**config.mk**
```make
export PLATFORM = asap7
export DESIGN_NAME = vga_write_arbiter_flat
export DESIGN_NICKNAME = d
export VERILOG_FILES = /design/src/rtl/vga_pkg.sv /design/src/rtl/vga_write_arbiter_if.sv /design/src/rtl/vga_rr_pick.sv /design/src/rtl/vga_write_arbiter.sv /design/src/flat_wrapper.sv
export SDC_FILE = /design/constraint.sdc
export NUM_CORES = 1
export LEC_CHECK = 0
export BUFFER_PORTS_ARGS = -buffer_cell BUFx3_ASAP7_75t_R
export CAP_MARGIN = 15
export CORE_MARGIN = 1
export CORE_UTILIZATION = 35
export CORNER = WC
export CTS_CLUSTER_SIZE = 10
export DETAILED_ROUTE_END_ITERATION = 6
export GPL_TIMING_DRIVEN = 0
export SETUP_SLACK_MARGIN = 5.0
export SLEW_MARGIN = 20
export SYNTH_ARGS = -nofsm -noshare
export SYNTH_HDL_FRONTEND = slang
export SYNTH_SLANG_ARGS = --single-unit
```
**constraint.sdc**
```tcl
# times in ps, capacitances in fF
create_clock -name clk -period 750 [get_ports clk]
set_clock_uncertainty 20 [all_clocks]
set_input_delay 112.5 -clock clk [delete_from_list [all_inputs] [get_ports clk]]
set_output_delay 112.5 -clock clk [all_outputs]
set_load 1 [all_outputs]
```
**src/rtl/vga_pkg.sv**
```systemverilog
// Shared constants for the VGA drawing path: screen geometry, pixel field widths
// and the fixed requester indices used by the write arbiter.
package vga_pkg;

    localparam int H_RES      = 320;
    localparam int V_RES      = 240;
    localparam int COLOR_W    = 3;
    localparam int X_W        = 9;
    localparam int Y_W        = 8;

    localparam int REQ_BG     = 0;
    localparam int REQ_CURSOR = 1;
    localparam int REQ_TEXT   = 2;

    typedef logic [1:0] req_idx_t;

    // Next requester index, wrapping n-1 back to 0.
    function automatic req_idx_t wrap_inc(input req_idx_t idx, input int n);
        if (int'(idx) >= n - 1) begin
            return '0;
        end
        return idx + 2'd1;
    endfunction

endpackage

```
**src/rtl/vga_write_arbiter_if.sv**
```systemverilog
// Pixel-write bus between the drawing requesters and the arbiter, plus the
// arbiter's registered write port towards the VGA adapter.
interface vga_write_arbiter_if #(
    parameter int N_REQ   = 3,
    parameter int COLOR_W = 3
);

    logic [N_REQ-1:0]         iReq;
    logic [N_REQ-1:0]         iLock;
    logic [9*N_REQ-1:0]       iX;
    logic [8*N_REQ-1:0]       iY;
    logic [COLOR_W*N_REQ-1:0] iColor;
    logic                     iHold;
    logic [N_REQ-1:0]         oGnt;
    logic [8:0]               oX;
    logic [7:0]               oY;
    logic [COLOR_W-1:0]       oColor;
    logic                     oWriteEn;
    logic [1:0]               oOwner;
    logic                     oLocked;
    logic [15:0]              oDropCount;

    modport master (
        output iReq, iLock, iX, iY, iColor, iHold,
        input  oGnt, oX, oY, oColor, oWriteEn, oOwner, oLocked, oDropCount
    );

    modport slave (
        input  iReq, iLock, iX, iY, iColor, iHold,
        output oGnt, oX, oY, oColor, oWriteEn, oOwner, oLocked, oDropCount
    );

endinterface

```
**src/rtl/vga_rr_pick.sv**
```systemverilog
// Rotating-priority encoder: first requesting index at or after ptr wins,
// wrapping from N_REQ-1 back to 0.
module vga_rr_pick
    import vga_pkg::*;
#(
    parameter int N_REQ = 3
) (
    input  logic [N_REQ-1:0] req,
    input  req_idx_t         ptr,
    output logic [N_REQ-1:0] gnt,
    output req_idx_t         idx,
    output logic             valid
);

    int j;

    // Scan from the farthest candidate down so the nearest one to ptr wins last.
    always_comb begin
        gnt   = '0;
        idx   = ptr;
        valid = 1'b0;
        j     = 0;
        for (int k = N_REQ - 1; k >= 0; k--) begin
            j = int'(ptr) + k;
            if (j >= N_REQ) begin
                j = j - N_REQ;
            end
            if (req[j]) begin
                idx   = req_idx_t'(j);
                valid = 1'b1;
            end
        end
        if (valid) begin
            gnt[idx] = 1'b1;
        end
    end

endmodule

```
**src/rtl/vga_write_arbiter.sv**
```systemverilog
// Shares the VGA adapter's single pixel-write port among N_REQ drawing engines
// with round-robin arbitration, capped burst locking and off-screen clipping.
module vga_write_arbiter
    import vga_pkg::*;
#(
    parameter int N_REQ     = 3,
    parameter int H_RES     = vga_pkg::H_RES,
    parameter int V_RES     = vga_pkg::V_RES,
    parameter int MAX_BURST = 16,
    parameter int COLOR_W   = vga_pkg::COLOR_W
) (
    input  logic               clk,
    input  logic               iReset,
    vga_write_arbiter_if.slave bus
);

    localparam int BW = $clog2(MAX_BURST + 1);
    localparam logic [BW-1:0]  BURST_MAX = BW'(MAX_BURST);
    localparam logic [X_W-1:0] X_LIM     = X_W'(H_RES);
    localparam logic [Y_W-1:0] Y_LIM     = Y_W'(V_RES);

    req_idx_t           ptr_q, ptr_d;
    req_idx_t           owner_q, owner_d;
    logic               locked_q, locked_d;
    logic [BW-1:0]      burst_q, burst_d;
    logic [X_W-1:0]     x_q, x_d;
    logic [Y_W-1:0]     y_q, y_d;
    logic [COLOR_W-1:0] color_q, color_d;
    logic               we_q, we_d;
    logic [15:0]        drop_q, drop_d;

    req_idx_t           owner_next;
    req_idx_t           rr_ptr;
    logic [N_REQ-1:0]   rr_gnt;
    req_idx_t           rr_idx;
    logic               rr_valid;

    logic [N_REQ-1:0]   gnt;
    logic               granted;
    req_idx_t           win;
    logic [BW-1:0]      burst_inc;
    logic [X_W-1:0]     win_x;
    logic [Y_W-1:0]     win_y;
    logic [COLOR_W-1:0] win_color;
    logic               clipped;

    // A lock that is not continued this cycle hands priority to the next index,
    // so the others are arbitrated in the very cycle the owner drops out.
    assign owner_next = wrap_inc(owner_q, N_REQ);
    assign rr_ptr     = locked_q ? owner_next : ptr_q;
    assign burst_inc  = burst_q + 1'b1;

    vga_rr_pick #(
        .N_REQ (N_REQ)
    ) u_pick (
        .req   (bus.iReq),
        .ptr   (rr_ptr),
        .gnt   (rr_gnt),
        .idx   (rr_idx),
        .valid (rr_valid)
    );

    always_comb begin
        gnt      = '0;
        granted  = 1'b0;
        win      = owner_q;
        ptr_d    = ptr_q;
        owner_d  = owner_q;
        locked_d = locked_q;
        burst_d  = burst_q;
        if (!iReset && !bus.iHold) begin
            if (locked_q && bus.iReq[owner_q]) begin
                granted      = 1'b1;
                gnt[owner_q] = 1'b1;
                burst_d      = burst_inc;
                if (!bus.iLock[owner_q] || burst_inc == BURST_MAX) begin
                    locked_d = 1'b0;
                    burst_d  = '0;
                    ptr_d    = owner_next;
                end
            end else begin
                locked_d = 1'b0;
                burst_d  = '0;
                ptr_d    = rr_ptr;
                if (rr_valid) begin
                    granted = 1'b1;
                    gnt     = rr_gnt;
                    win     = rr_idx;
                    ptr_d   = wrap_inc(rr_idx, N_REQ);
                    if (bus.iLock[rr_idx] && MAX_BURST > 1) begin
                        locked_d = 1'b1;
                        owner_d  = rr_idx;
                        burst_d  = BW'(1);
                    end
                end
            end
        end
    end

    assign win_x     = bus.iX[X_W*int'(win) +: X_W];
    assign win_y     = bus.iY[Y_W*int'(win) +: Y_W];
    assign win_color = bus.iColor[COLOR_W*int'(win) +: COLOR_W];
    assign clipped   = (win_x >= X_LIM) || (win_y >= Y_LIM);

    // Clipped pixels are still acknowledged but never reach the adapter.
    always_comb begin
        we_d    = granted && !clipped;
        x_d     = we_d ? win_x : x_q;
        y_d     = we_d ? win_y : y_q;
        color_d = we_d ? win_color : color_q;
        drop_d  = drop_q;
        if (granted && clipped && drop_q != 16'hFFFF) begin
            drop_d = drop_q + 16'd1;
        end
    end

    always_ff @(posedge clk) begin
        if (iReset) begin
            ptr_q    <= req_idx_t'(REQ_BG);
            owner_q  <= '0;
            locked_q <= 1'b0;
            burst_q  <= '0;
            x_q      <= '0;
            y_q      <= '0;
            color_q  <= '0;
            we_q     <= 1'b0;
            drop_q   <= '0;
        end else begin
            ptr_q    <= ptr_d;
            owner_q  <= owner_d;
            locked_q <= locked_d;
            burst_q  <= burst_d;
            x_q      <= x_d;
            y_q      <= y_d;
            color_q  <= color_d;
            we_q     <= we_d;
            drop_q   <= drop_d;
        end
    end

    assign bus.oGnt       = gnt;
    assign bus.oX         = x_q;
    assign bus.oY         = y_q;
    assign bus.oColor     = color_q;
    assign bus.oWriteEn   = we_q;
    assign bus.oOwner     = owner_q;
    assign bus.oLocked    = locked_q;
    assign bus.oDropCount = drop_q;

endmodule

```
**src/flat_wrapper.sv**
```systemverilog
// flat-port wrapper written by rule: the top's interface ports become plain ports
module vga_write_arbiter_flat import vga_pkg::*;
#(
    parameter int N_REQ     = 3,
    parameter int H_RES     = vga_pkg::H_RES,
    parameter int V_RES     = vga_pkg::V_RES,
    parameter int MAX_BURST = 16,
    parameter int COLOR_W   = vga_pkg::COLOR_W
)
  (clk, iReset, bus_iReq, bus_iLock, bus_iX, bus_iY, bus_iColor, bus_iHold, bus_oGnt, bus_oX, bus_oY, bus_oColor, bus_oWriteEn, bus_oOwner, bus_oLocked, bus_oDropCount);
  vga_write_arbiter_if #(.N_REQ(N_REQ), .COLOR_W(COLOR_W)) bus_i ();
  input  logic clk;
  input  logic iReset;
  input wire logic [$bits(bus_i.iReq)-1:0] bus_iReq;
  input wire logic [$bits(bus_i.iLock)-1:0] bus_iLock;
  input wire logic [$bits(bus_i.iX)-1:0] bus_iX;
  input wire logic [$bits(bus_i.iY)-1:0] bus_iY;
  input wire logic [$bits(bus_i.iColor)-1:0] bus_iColor;
  input wire logic [$bits(bus_i.iHold)-1:0] bus_iHold;
  output wire logic [$bits(bus_i.oGnt)-1:0] bus_oGnt;
  output wire logic [$bits(bus_i.oX)-1:0] bus_oX;
  output wire logic [$bits(bus_i.oY)-1:0] bus_oY;
  output wire logic [$bits(bus_i.oColor)-1:0] bus_oColor;
  output wire logic [$bits(bus_i.oWriteEn)-1:0] bus_oWriteEn;
  output wire logic [$bits(bus_i.oOwner)-1:0] bus_oOwner;
  output wire logic [$bits(bus_i.oLocked)-1:0] bus_oLocked;
  output wire logic [$bits(bus_i.oDropCount)-1:0] bus_oDropCount;
  assign bus_i.iReq = bus_iReq;
  assign bus_i.iLock = bus_iLock;
  assign bus_i.iX = bus_iX;
  assign bus_i.iY = bus_iY;
  assign bus_i.iColor = bus_iColor;
  assign bus_i.iHold = bus_iHold;
  assign bus_oGnt = bus_i.oGnt;
  assign bus_oX = bus_i.oX;
  assign bus_oY = bus_i.oY;
  assign bus_oColor = bus_i.oColor;
  assign bus_oWriteEn = bus_i.oWriteEn;
  assign bus_oOwner = bus_i.oOwner;
  assign bus_oLocked = bus_i.oLocked;
  assign bus_oDropCount = bus_i.oDropCount;
  vga_write_arbiter #(.N_REQ(N_REQ), .H_RES(H_RES), .V_RES(V_RES), .MAX_BURST(MAX_BURST), .COLOR_W(COLOR_W)) u_core (.clk(clk), .iReset(iReset), .bus(bus_i));
endmodule
```
Word-level counts from Yosys, hierarchy flattened

Cells that the tools add are included.

Bits in registers: 47
Input port bits: 69
Output and inout bits: 43
Logic and storage cells: 114

$add $sub $neg: 9
Multipliers: 2
Order comparisons: 14
Equal/unequal tests: 3
Shift-type cells: 3
Muxes and demuxes: 58
Bitwise gates (word level): 1
Reduce and logical (&&, ||, !) cells: 15

Operators by type and width:

| operator              | number |
|---|---|
| $lt 32x4->1 const B   | 3 |
| $mux 32               | 3 |
| $ge 32x3->1 const B   | 1 |
| $shiftx 27x32->9      | 1 |
| $shiftx 9x32->3       | 1 |
| $sub 32x3->32 const B | 1 |
| $mux 2                | 14 |
| $mux 1                | 27 |
| $shiftx 24x6->8       | 1 |
| $add 16x1->16 const B | 1 |
| $ne 16x16->1 const B  | 1 |
| $mux 5                | 3 |
| $bmux 1 s2            | 6 |
| $ge 9x9->1 const B    | 1 |
| $mux 3                | 3 |
| $ge 8x8->1 const B    | 1 |
| $logic_and 1x1->1     | 7 |
| $ge 2x2->1 const B    | 3 |
| $lt 2x3->1 const B    | 2 |
| $mul 4x2->6 const A   | 1 |
| $add 5x1->5 const B   | 1 |
| $eq 5x5->1 const B    | 1 |
| $add 2x1->2 const B   | 2 |
| $demux 1 s2           | 2 |
| other kinds (13)      | 18 |

Longest topological paths before layout

Gate-level depths: netlist of run 1.

Word-level depth: 22
Gate-level depth with buffers: 15
Depth with buffers taken out: 11

By module

Synthesis of run 1 repeated with hierarchy kept, for this count alone.

Cells, all modules: 428
Area, all modules: 47.516 µm²

By module, submodules not included:

| module            | times used | cells each | area an instance (µm²) | seq. area each (µm²) |
|---|---|---|---|---|
| vga_write_arbiter | 1          | 406        | 45.504                 | 13.705 |
| vga_rr_pick       | 1          | 22         | 2.012                  | 0.000 |

Least setup slack after synthesis of run 1

Ideal clock, no wire load.

Path kind: input port to flip-flop
Start: in iReset
End: reg u_core.color_q[0] (netlist: u_core.bus.oColor[0])
Library setup time: 27.3 ps
Arrival: 709.9 ps
Data required time: 702.7 ps
Path slack: -7.2 ps
Cell stages on the path: 14
Path buffers: 4
Cells stage by stage: BUFx2 > NOR2x1 > AND2x2 > NAND2x1 > OA21x2 > BUFx4 > AND3x1 > AOI221x1 > OR4x2 > NAND3x2 > BUFx6f > AO221x1 > OA211x2 > BUFx3

Word-level cells in the longest chain between the ends: 9
Elaborated cells on any way between the ends: 14
Classes of those cells: 2 x mul; 2 x order compare; 3 x shift; 2 x mux; 5 x reduce/logical

RTL lines:

| element              | RTL line                 | source |
|---|---|---|
| from (decl)          | flat_wrapper.sv:13       | `input logic iReset;` |
| $logic_not 1->1      | vga_write_arbiter.sv:71  | `if (!iReset && !bus.iHold) begin` |
| $logic_and 1x1->1    | vga_write_arbiter.sv:71  |  |
| $mux 2               | vga_write_arbiter.sv:71  |  |
| $mul 4x2->6          | vga_write_arbiter.sv:100 | `assign win_x = bus.iX[X_W*int'(win) +: X_W];` |
| $shiftx 27x32->9     | vga_write_arbiter.sv:100 |  |
| $ge 9x9->1           | vga_write_arbiter.sv:103 | `assign clipped = (win_x >= X_LIM) \|\| (win_y >= Y_LIM);` |
| $logic_or 1x1->1     | vga_write_arbiter.sv:103 |  |
| $logic_not 1->1      | vga_write_arbiter.sv:107 | `we_d = granted && !clipped;` |
| $logic_and 1x1->1    | vga_write_arbiter.sv:107 |  |
| to (signal assigned) | vga_write_arbiter.sv:135 | `color_q <= color_d;` |
| to (decl)            | vga_write_arbiter.sv:28  | `logic [COLOR_W-1:0] color_q, color_d;` |

Parallel ways exist; a longest one is shown, timed or not.
A chain may end at the register's enable or synchronous reset.

Worst setup path in the final report of run 1

Start: reg u_core.locked_q (netlist: u_core.bus.oLocked)
End: reg u_core.drop_q[11] (netlist: u_core.bus.oDropCount[11])

Word-level cells in the longest chain between the ends: 19
Elaborated cells on any way between the ends: 42
Classes of those cells: 5 x add/sub; 1 x mul; 5 x order compare; 2 x shift; 25 x mux; 4 x reduce/logical

RTL lines:

| element                                               | RTL line                             | source |
|---|---|---|
| from (decl)                                           | vga_write_arbiter.sv:24              | `logic locked_q, locked_d;` |
| from (signal assigned)                                | vga_write_arbiter.sv:131             | `locked_q <= locked_d;` |
| $mux 2                                                | vga_write_arbiter.sv:50              | `assign rr_ptr = locked_q ? owner_next : ptr_q;` |
| $add 2x2->3                                           | vga_rr_pick.sv:24                    | `j = int'(ptr) + k;` |
| $sub 32x3->32 / $ge 32x3->1 (equally long branches)   | vga_rr_pick.sv:26, vga_rr_pick.sv:25 |  |
| $mux 32                                               | vga_rr_pick.sv:25                    | `if (j >= N_REQ) begin` |
| $bmux 1 s2                                            | vga_rr_pick.sv:28                    | `if (req[j]) begin` |
| $mux 1 (not written as such) (2 in series)            | vga_rr_pick.sv:28                    |  |
| $mux 2 / $mux 1 (equally long branches) (3 in series) | vga_rr_pick.sv:28                    |  |
| $mux 2                                                | vga_write_arbiter.sv:85              | `if (rr_valid) begin` |
| $mux 2                                                | vga_write_arbiter.sv:72              | `if (locked_q && bus.iReq[owner_q]) begin` |
| $mux 2                                                | vga_write_arbiter.sv:71              |  |
| $mul 4x2->6                                           | vga_write_arbiter.sv:100             |  |
| $shiftx 27x32->9                                      | vga_write_arbiter.sv:100             |  |
| $ge 9x9->1                                            | vga_write_arbiter.sv:103             |  |
| $logic_or 1x1->1                                      | vga_write_arbiter.sv:103             |  |
| $logic_and 1x1->1 (*) (2 in series)                   | vga_write_arbiter.sv:112             | `if (granted && clipped && drop_q != 16'hFFFF) begin` |
| to (signal assigned)                                  | vga_write_arbiter.sv:137             | `drop_q <= drop_d;` |
| to (decl)                                             | vga_write_arbiter.sv:30              | `logic [15:0] drop_q, drop_d;` |

Mark *: on every way between the ends. The rest lies on a longest branch, timed or not. The select of a mux whose other input is x is not followed.

==> key figures, run 1 <==
Timing
  • Tcrit/Tclk final: 99.86%
  • Clock period minus worst slack: between 700 and 800 ps
  • Final setup viols: 0
  • RSZ-0062 raised after global routing: yes
  • Max Slew Vio Count: 0
  • Setup ws final: 1.026 ps
  • Fmax: 1.335 GHz
  • Final Hold Vio Count: 0
  • Max_slew headroom: around 63%
  • Worst slew pin tran: 117.0 ps
  • Post-route setup TNS: 0 ps

Power
  • Clock share of power: 21.0%
  • Leak pwr: 848.8 nW
  • Net Switching: 50.06 uW
  • Total Power: 167.0 uW
  • Int Power: 116.1 uW
  • Maximum VDD drop: 1.794 mV
  • Power Density: around 2800 nW/um^2
  • Sw frac: between 20% and 30%
  • Comb power frac: approximately two fifths
  • Seq pwr share: 39.7%

Logic synthesis
  • Synth top area share: a little under a third
  • Count leader, synth: INVx1
  • Synthesized flop and latch total: 47
  • Post-Syn Nets: roughly 440
  • Synthesis Warnings: 1
  • Synth unique cells: 36
  • Post-Synthesis Cells: 375
  • Largest area contributor in the netlist: DFFHQNx1
  • Ys flop type: DFFHQNx1
  • Mapped Avg Cell Area: 0.1198 um^2
  • Seq/Total Area, Yosys: a little under a third
  • Post-Synthesis Cell Area: 44.94 um^2
  • Ys async rst share: 0%
  • Most common library cells after synthesis: 48 x INVx1, 47 x DFFHQNx1, 31 x OA211x2
  • Area contributors post-synth: DFFHQNx1 30%, OA211x2 8.0%, AO221x1 5.8%

Critical path
  • Worst path required time: 797 ps
  • Crit path kind: flop to flop
  • Crit Path Max Fanout: 8
  • Cell with the most instances on the worst path: BUFx6f
  • CP delay by family, top: compound AO/OA/AOI/OAI gates
  • CP max stage delay: ~110 ps
  • Crit. End Element: flop
  • R2r worst-path depth: 14
  • Worst path slowest cell: DFFHQNx1
  • CP Buf/Inv Count: 4
  • Reg2reg setup slack: 1 ps
  • Arrival time worst endpoint: 796 ps
  • Worst R2R Start: u_core.bus.oLocked
  • Crit start category: flop
  • Critical R2R Capture: u_core.bus.oDropCount[11]
  • Critical Path, Cell by Cell: INVx4 > BUFx6f > OA21x2 > AO221x1 > OAI21x1 > OA21x2 > BUFx6f > AND3x1 > AOI221x1 > OR4x2 > BUFx6f > AO211x2 > XNOR2x2 > AND2x2

Flow run
  • Max_cap viols: 0

Routing
  • Drt drc: 0
  • Vias: 3773
  • Vias/cell: between 6 and 7
  • M3 routed WL: between 400 and 500 um
  • Drt wl/cell: roughly 1.8 um
  • Final wirelength: around 1100 um
  • WL M2: a little over 400 um
  • Antenna Nets Post-Route: 0
  • DR iter-0 viols: 68
  • Drt pass-1 iters: 4
  • M4 wire length: 100 um

Layout
  • Final Non-Filler Cells: 581
  • Nets: around 570
  • Post-route cell area: 59.09 um^2
  • Filler Cell Count: 703
  • Ant diodes: 0
  • Share of cells above drive strength 1: between 50% and 60%
  • Layout overhead on the synthesized area: 31.50%

Global routing
  • Overflow after GRT: 0
  • First-pass GRT wire length: roughly 1700 um
  • Vias in the first global route: ~3.6k
  • GRT Overall Usage: 7.317%
  • Largest net degree at the start of global routing: 15

Worst hold path
  • Hold depth: 2
  • Hold Path End: u_core.bus.oDropCount[9]
  • Min-delay src: iReset
  • Hold WC Path Type: input port to flop

Clocking
  • Inserted Clock Buffers: 5
  • Worst-path clk slew: 42 ps
  • Clock sinks: 47
  • Clk root buf: BUFx4
  • CTS tree: done
  • Worst-Skew Late Latency: 85 ps
  • CTS H-tree lvls: 2
  • Worst-case clock buffer depth: 2

Placement
  • Placed cells: 567
  • Final RePlAce weighted congestion: between 0.5 and 0.6
  • Placed Instance Area: 57.01 um^2
  • IO buf count: 110
  • Post-detail-place hpwl: 840.8 um
  • Placement Setup Slack: -73.23 ps

Die
  • Die footprint: roughly 180 um^2
  • Chip Height: around 13 um
  • Starting Density: a little over a third
  • Row cnt: 41
  • Die W: 13.33 um
  • Top Ports: approximately 110
  • Core area: 124.9 um^2

Outcome
  • Status: finished clean
==> layout make-up <==
| cell class | instances | area, um^2 | area share [%] |
|---|---|---|---|
| Buffer | 24 | 2.260 | 3.824 |
| Clock buffer | 7 | 0.8311 | 1.406 |
| Clock inverter | 1 | 0.07290 | 0.1234 |
| Inverter | 52 | 2.420 | 4.096 |
| Multi-Input combinational cell | 228 | 24.86 | 42.07 |
| Sequential cell | 47 | 13.72 | 23.22 |
| Tap cell | 82 | 2.391 | 4.046 |
| Timing Repair Buffer | 140 | 12.54 | 21.22 |
==> kinds of logic after synthesis <==
logic type / synth area share [%]
xor+xnor: 0.7138
simple gates: 19.47
flops: 30.50
buf+inv: 14.83
compound gates: 34.49
==> layout by cell type, fill, tap and decap left out, types with 2 or more instances in the layout <==
cell type / synthesis / layout
BUFx6f: 6 / 15
OA21x2: 13 / 13
OAI21x1: 17 / 17
BUFx4: 1 / 5
AND3x1: 16 / 15
AOI21x1: 7 / 7
NAND2x1: 10 / 10
BUFx4f: 0 / 2
DFFHQNx1: 47 / 46
BUFx2: 22 / 31
NOR2x1: 8 / 6
INVx4: 3 / 3
AO32x1: 2 / 2
NOR2x2: 0 / 2
AO21x1: 28 / 28
INVx1: 48 / 48
AO21x2: 3 / 3
AOI221x1: 7 / 7
AND2x2: 25 / 24
BUFx3: 19 / 117
AO221x1: 18 / 18
OR3x1: 24 / 24
OR2x2: 4 / 4
OR4x1: 3 / 3
OA211x2: 31 / 31
==> how the worst max path moves through the flow <==
stage,start,endpoint,depth (start not counted)
2_1_floorplan,u_core.bus.oOwner[1],u_core.bus.oColor[0],15
3_3_place_gp,u_core.bus.oOwner[1],u_core.bus.oColor[2],14
3_5_place_dp,u_core.bus.oOwner[0],u_core.bus.oColor[2],14
4_1_cts,u_core.bus.oLocked,u_core.bus.oDropCount[10],14
5_1_grt,u_core.bus.oLocked,u_core.bus.oDropCount[11],14
6_report,u_core.bus.oLocked,u_core.bus.oDropCount[11],14
==> sequential cells by signal, indices dropped and copies added, names as in the netlist <==
register,count
u_core.bus.oY,8
u_core.ptr_q,2
u_core.bus.oLocked,1
u_core.burst_q,5
u_core.bus.oOwner,2
u_core.bus.oColor,3
u_core.bus.oDropCount,16
u_core.bus.oWriteEn,1
u_core.bus.oX,9
==> power by group through the flow <==
stage               registers (mW)  clock network, mW  logic, mW
CTS                         0.0662             0.0357     0.0645
global placement            0.0691                  0     0.0613
detailed placement          0.0691                  0     0.0615
finish                      0.0663             0.0351     0.0656
floorplan                   0.0687                  0     0.0442
global route                0.0664             0.0374     0.0689
==> per-layer routing <==
layer  global-route usage (%)  vias up  share of wire (%)
M2                      16.34     1934                 38
M3                      13.84      227                 46
M6                          0        0                  0
M7                          0        -                  0
M4                      2.663       68                9.3
M5                      3.154        0                6.5
M1                          -     1544                  -
==> through the flow <==
step / hold WS [ps] / util (%)
final: 45.32 / 47.30
after global placement: 66.23 / 45.63
after global routing: 42.84 / 47.30
after CTS: 44.68 / 46.93
after detailed placement: 66.33 / 45.63
after floorplan: 62.62 / -
==> what timing repair did <==
item,4_1_cts,5_1_grt
endpoints found under the setup margin,35,35
pin swaps,29,24
cloned,1,1
setup buffers,18,10
hold buffers,0,0
resized for setup,10,10
(Power assumes the default switching activity.)
==> run 2: changes to the inputs <==
- MAX_ROUTING_LAYER: unset -> M5
- REMOVE_ABC_BUFFERS: unset -> 1
==> key figures, run 2 (synthesized netlist as in run 1, its figures left out) <==
Routing
  • DR iter-0 viols: 86 (+26%)
  • WL M2: 494 um (+20%)
  • Final wirelength: 1200 um (+12%)
  • Drt wl/cell: 2.037 um (+10%)
  • M3 routed WL: 513 um (+5.1%)
  • M4 wire length: 111 um (+11%)
  • Antenna Nets Post-Route: 0 (unchanged)
  • Vias/cell: 6.956 (+7.1%)
  • Vias: 4097 (+8.6%)
  • Drt pass-1 iters: 4 (unchanged)
  • Drt drc: 0 (unchanged)

Critical path
  • Crit path kind: flop to flop
  • Crit Path Max Fanout: 9 (+1)
  • Crit start category: flop
  • Crit. End Element: flop
  • Worst path required time: 794 ps (-3 ps)
  • Arrival time worst endpoint: 797 ps (about the same)

Timing
  • Fmax: 1.327 GHz (-0.58%)
  • Max Slew Vio Count: 0 (unchanged)
  • RSZ-0062 raised after global routing: yes
  • Tcrit/Tclk final: 100.4% (+0.58 points)
  • Worst slew pin tran: 113.8 ps (-3.222 ps)
  • Final hold slack: 38.13 ps (-7.189 ps)
  • Final setup viols: 1 (+1)
  • Final Hold Vio Count: 0 (unchanged)
  • Setup ws final: -3.349 ps (-4.376 ps)
  • Max_slew headroom: 64.44% (+1.0 points)
  • Clock period minus worst slack: 753.3 ps (+4.376 ps)

Worst hold path
  • Hold WC Path Type: input port to flop

Power
  • Clock share of power: 17.9% (-3.1 points)
  • Net Switching: 52.78 uW (+5.4%)
  • Power Density: 2764 nW/um^2 (-2.2%)
  • Comb power frac: 41.9% (+2.6 points)
  • Leak pwr: 839.7 nW (-1.1%)
  • Maximum VDD drop: 1.531 mV (-15%)
  • Int Power: 111.3 uW (-4.1%)
  • Sw frac: 32.00% (+2.0 points)
  • Seq pwr share: 40.2% (+0.5 points)
  • Total Power: 164.9 uW (-1.2%)

Layout
  • Most common cell after layout, fill and taps aside: BUFx3
  • Ant diodes: 0 (unchanged)
  • Commonest non-fill, non-tap cells in the layout: 120 x BUFx3, 47 x INVx1, 46 x DFFHQNx1
  • Share of cells above drive strength 1: 54.04% (+0.94 points)
  • Max reg flops: 16 (unchanged)
  • Nets: 576 (+1.6%)
  • Filler Cell Count: 684 (-2.7%)
  • Layout overhead on the synthesized area: 32.80%

Die
  • Row cnt: 41 (unchanged)
  • Core area: 124.9 um^2 (unchanged)
  • Starting Density: 35.97% (unchanged)
  • Chip Height: 13.33 um (unchanged)
  • Die footprint: 177.7 um^2 (unchanged)
  • Die W: 13.33 um (unchanged)
  • Top Ports: 112 (unchanged)

Global routing
  • Overflow after GRT: 0 (unchanged)
  • First-pass GRT wire length: 1821 um (+6.3%)
  • Largest net degree at the start of global routing: 21 (+6)
  • GRT Overall Usage: 10.25% (+2.9 points)
  • Vias in the first global route: 3670 (+0.80%)

Clocking
  • Worst-case clock buffer depth: 2 (unchanged)
  • CTS H-tree lvls: 2 (unchanged)
  • Worst-Skew Late Latency: 83 ps (-2 ps)
  • Inserted Clock Buffers: 5 (unchanged)
  • Clk root buf: BUFx4
  • Cts hold-fix bufs: 0 (unchanged)
  • Worst-path clk slew: 36 ps (-6 ps)
  • CTS tree: done
  • Clock sinks: 47 (unchanged)

Placement
  • Post-detail-place hpwl: 804.2 um (-4.4%)
  • Final RePlAce weighted congestion: 0.5553 (+6.8%)
  • IO buf count: 111 (+0.91%)
  • Placement Setup Slack: -209.3 ps (-136.1 ps)

Flow run
  • Max_cap viols: 0 (unchanged)

Outcome
  • Status: finished, violations left
  • Failing checks: negative setup slack
run 2: cell types whose count changed in the layout (fill, tap and decap cells not counted), sizes merged:
| cell | previous run | this run |
|---|---|---|
| INV | 53 | 54 |
| NAND3 | 1 | 3 |
| AO21 | 31 | 32 |
| OAI21 | 17 | 18 |
| BUF | 171 | 173 |
| OA21 | 13 | 14 |
run 2: worst max-delay path, stage by stage (launching register included):
cell,delay (ps)
DFFHQNx1,113
INVx4,27
BUFx4f,36
OR3x1,52
AND3x1,34
OAI21x1,29
OA21x2,51
BUFx6f,37
AND3x1,45
AOI221x1,25
OR4x2,94
BUFx3,41
AO211x2,49
XNOR2x2,48
AND2x2,28
run 2: cell type report:
class                   instances  area, um^2  share of cell area [%]
multi-input cells             233       25.79                   43.22
repair buffers                167       14.55                   24.38
well taps                      82       2.391                   4.007
flip-flops and latches         47       13.72                   22.99
clock buffers                   6      0.5832                  0.9773
repair inverters                1     0.08748                  0.1466
clock inverters                 1     0.07290                  0.1222
inverters                      52       2.479                   4.153
run 2: metal layers:
layer	track usage, %	share of wire (%)	vias up
M1	-	-	1569
M2	19.36	41	2152
M3	13.73	43	299
M4	2.350	9.3	77
M5	3.340	6.8	0
M6	-	0	0
M7	-	0	-
run 2: path summary, 6_finish.rpt:
| kind | start | end | slack [ps] | cells past startpoint |
|---|---|---|---|---|
| hold reg to reg | u_core.bus.oX[8] | u_core.bus.oX[8] | 66 | 1 |
| setup / recovery | u_core.bus.oLocked | u_core.bus.oDropCount[11] | -3 | 14 |
| setup reg to reg | u_core.bus.oLocked | u_core.bus.oDropCount[11] | -3 | 14 |
| hold / removal | iReset | u_core.bus.oDropCount[9] | 38 | 2 |
run 2: power groups by stage:
stage               clock network (mW)  registers [mW]  logic (mW)
global route                    0.0316          0.0665      0.0723
CTS                             0.0299          0.0663      0.0641
detailed placement                   0          0.0690      0.0546
floorplan                            0          0.0687      0.0359
global placement                     0          0.0691      0.0535
finish                          0.0295          0.0663      0.0691
run 2: what timing repair did:
| item | in CTS | in global routing |
|---|---|---|
| cloned | 5 | 1 |
| gates resized for setup | 13 | 8 |
| endpoints found under the hold margin | 0 | 0 |
| setup endpoints to repair | 37 | 36 |
| pin swaps | 15 | 21 |
| setup buffers | 31 | 22 |
run 2: stage by stage:
stage	area (um^2)	util, %	TNS, ps	instances
after global placement	52.79	42.26	-8175	520
after CTS	57.53	46.05	-2.003	566
after floorplan	40.69	-	-2500	327
final	59.68	47.77	-3.349	589
after global routing	59.68	47.77	-217.9	589
after detailed placement	53.25	42.62	-6570	523
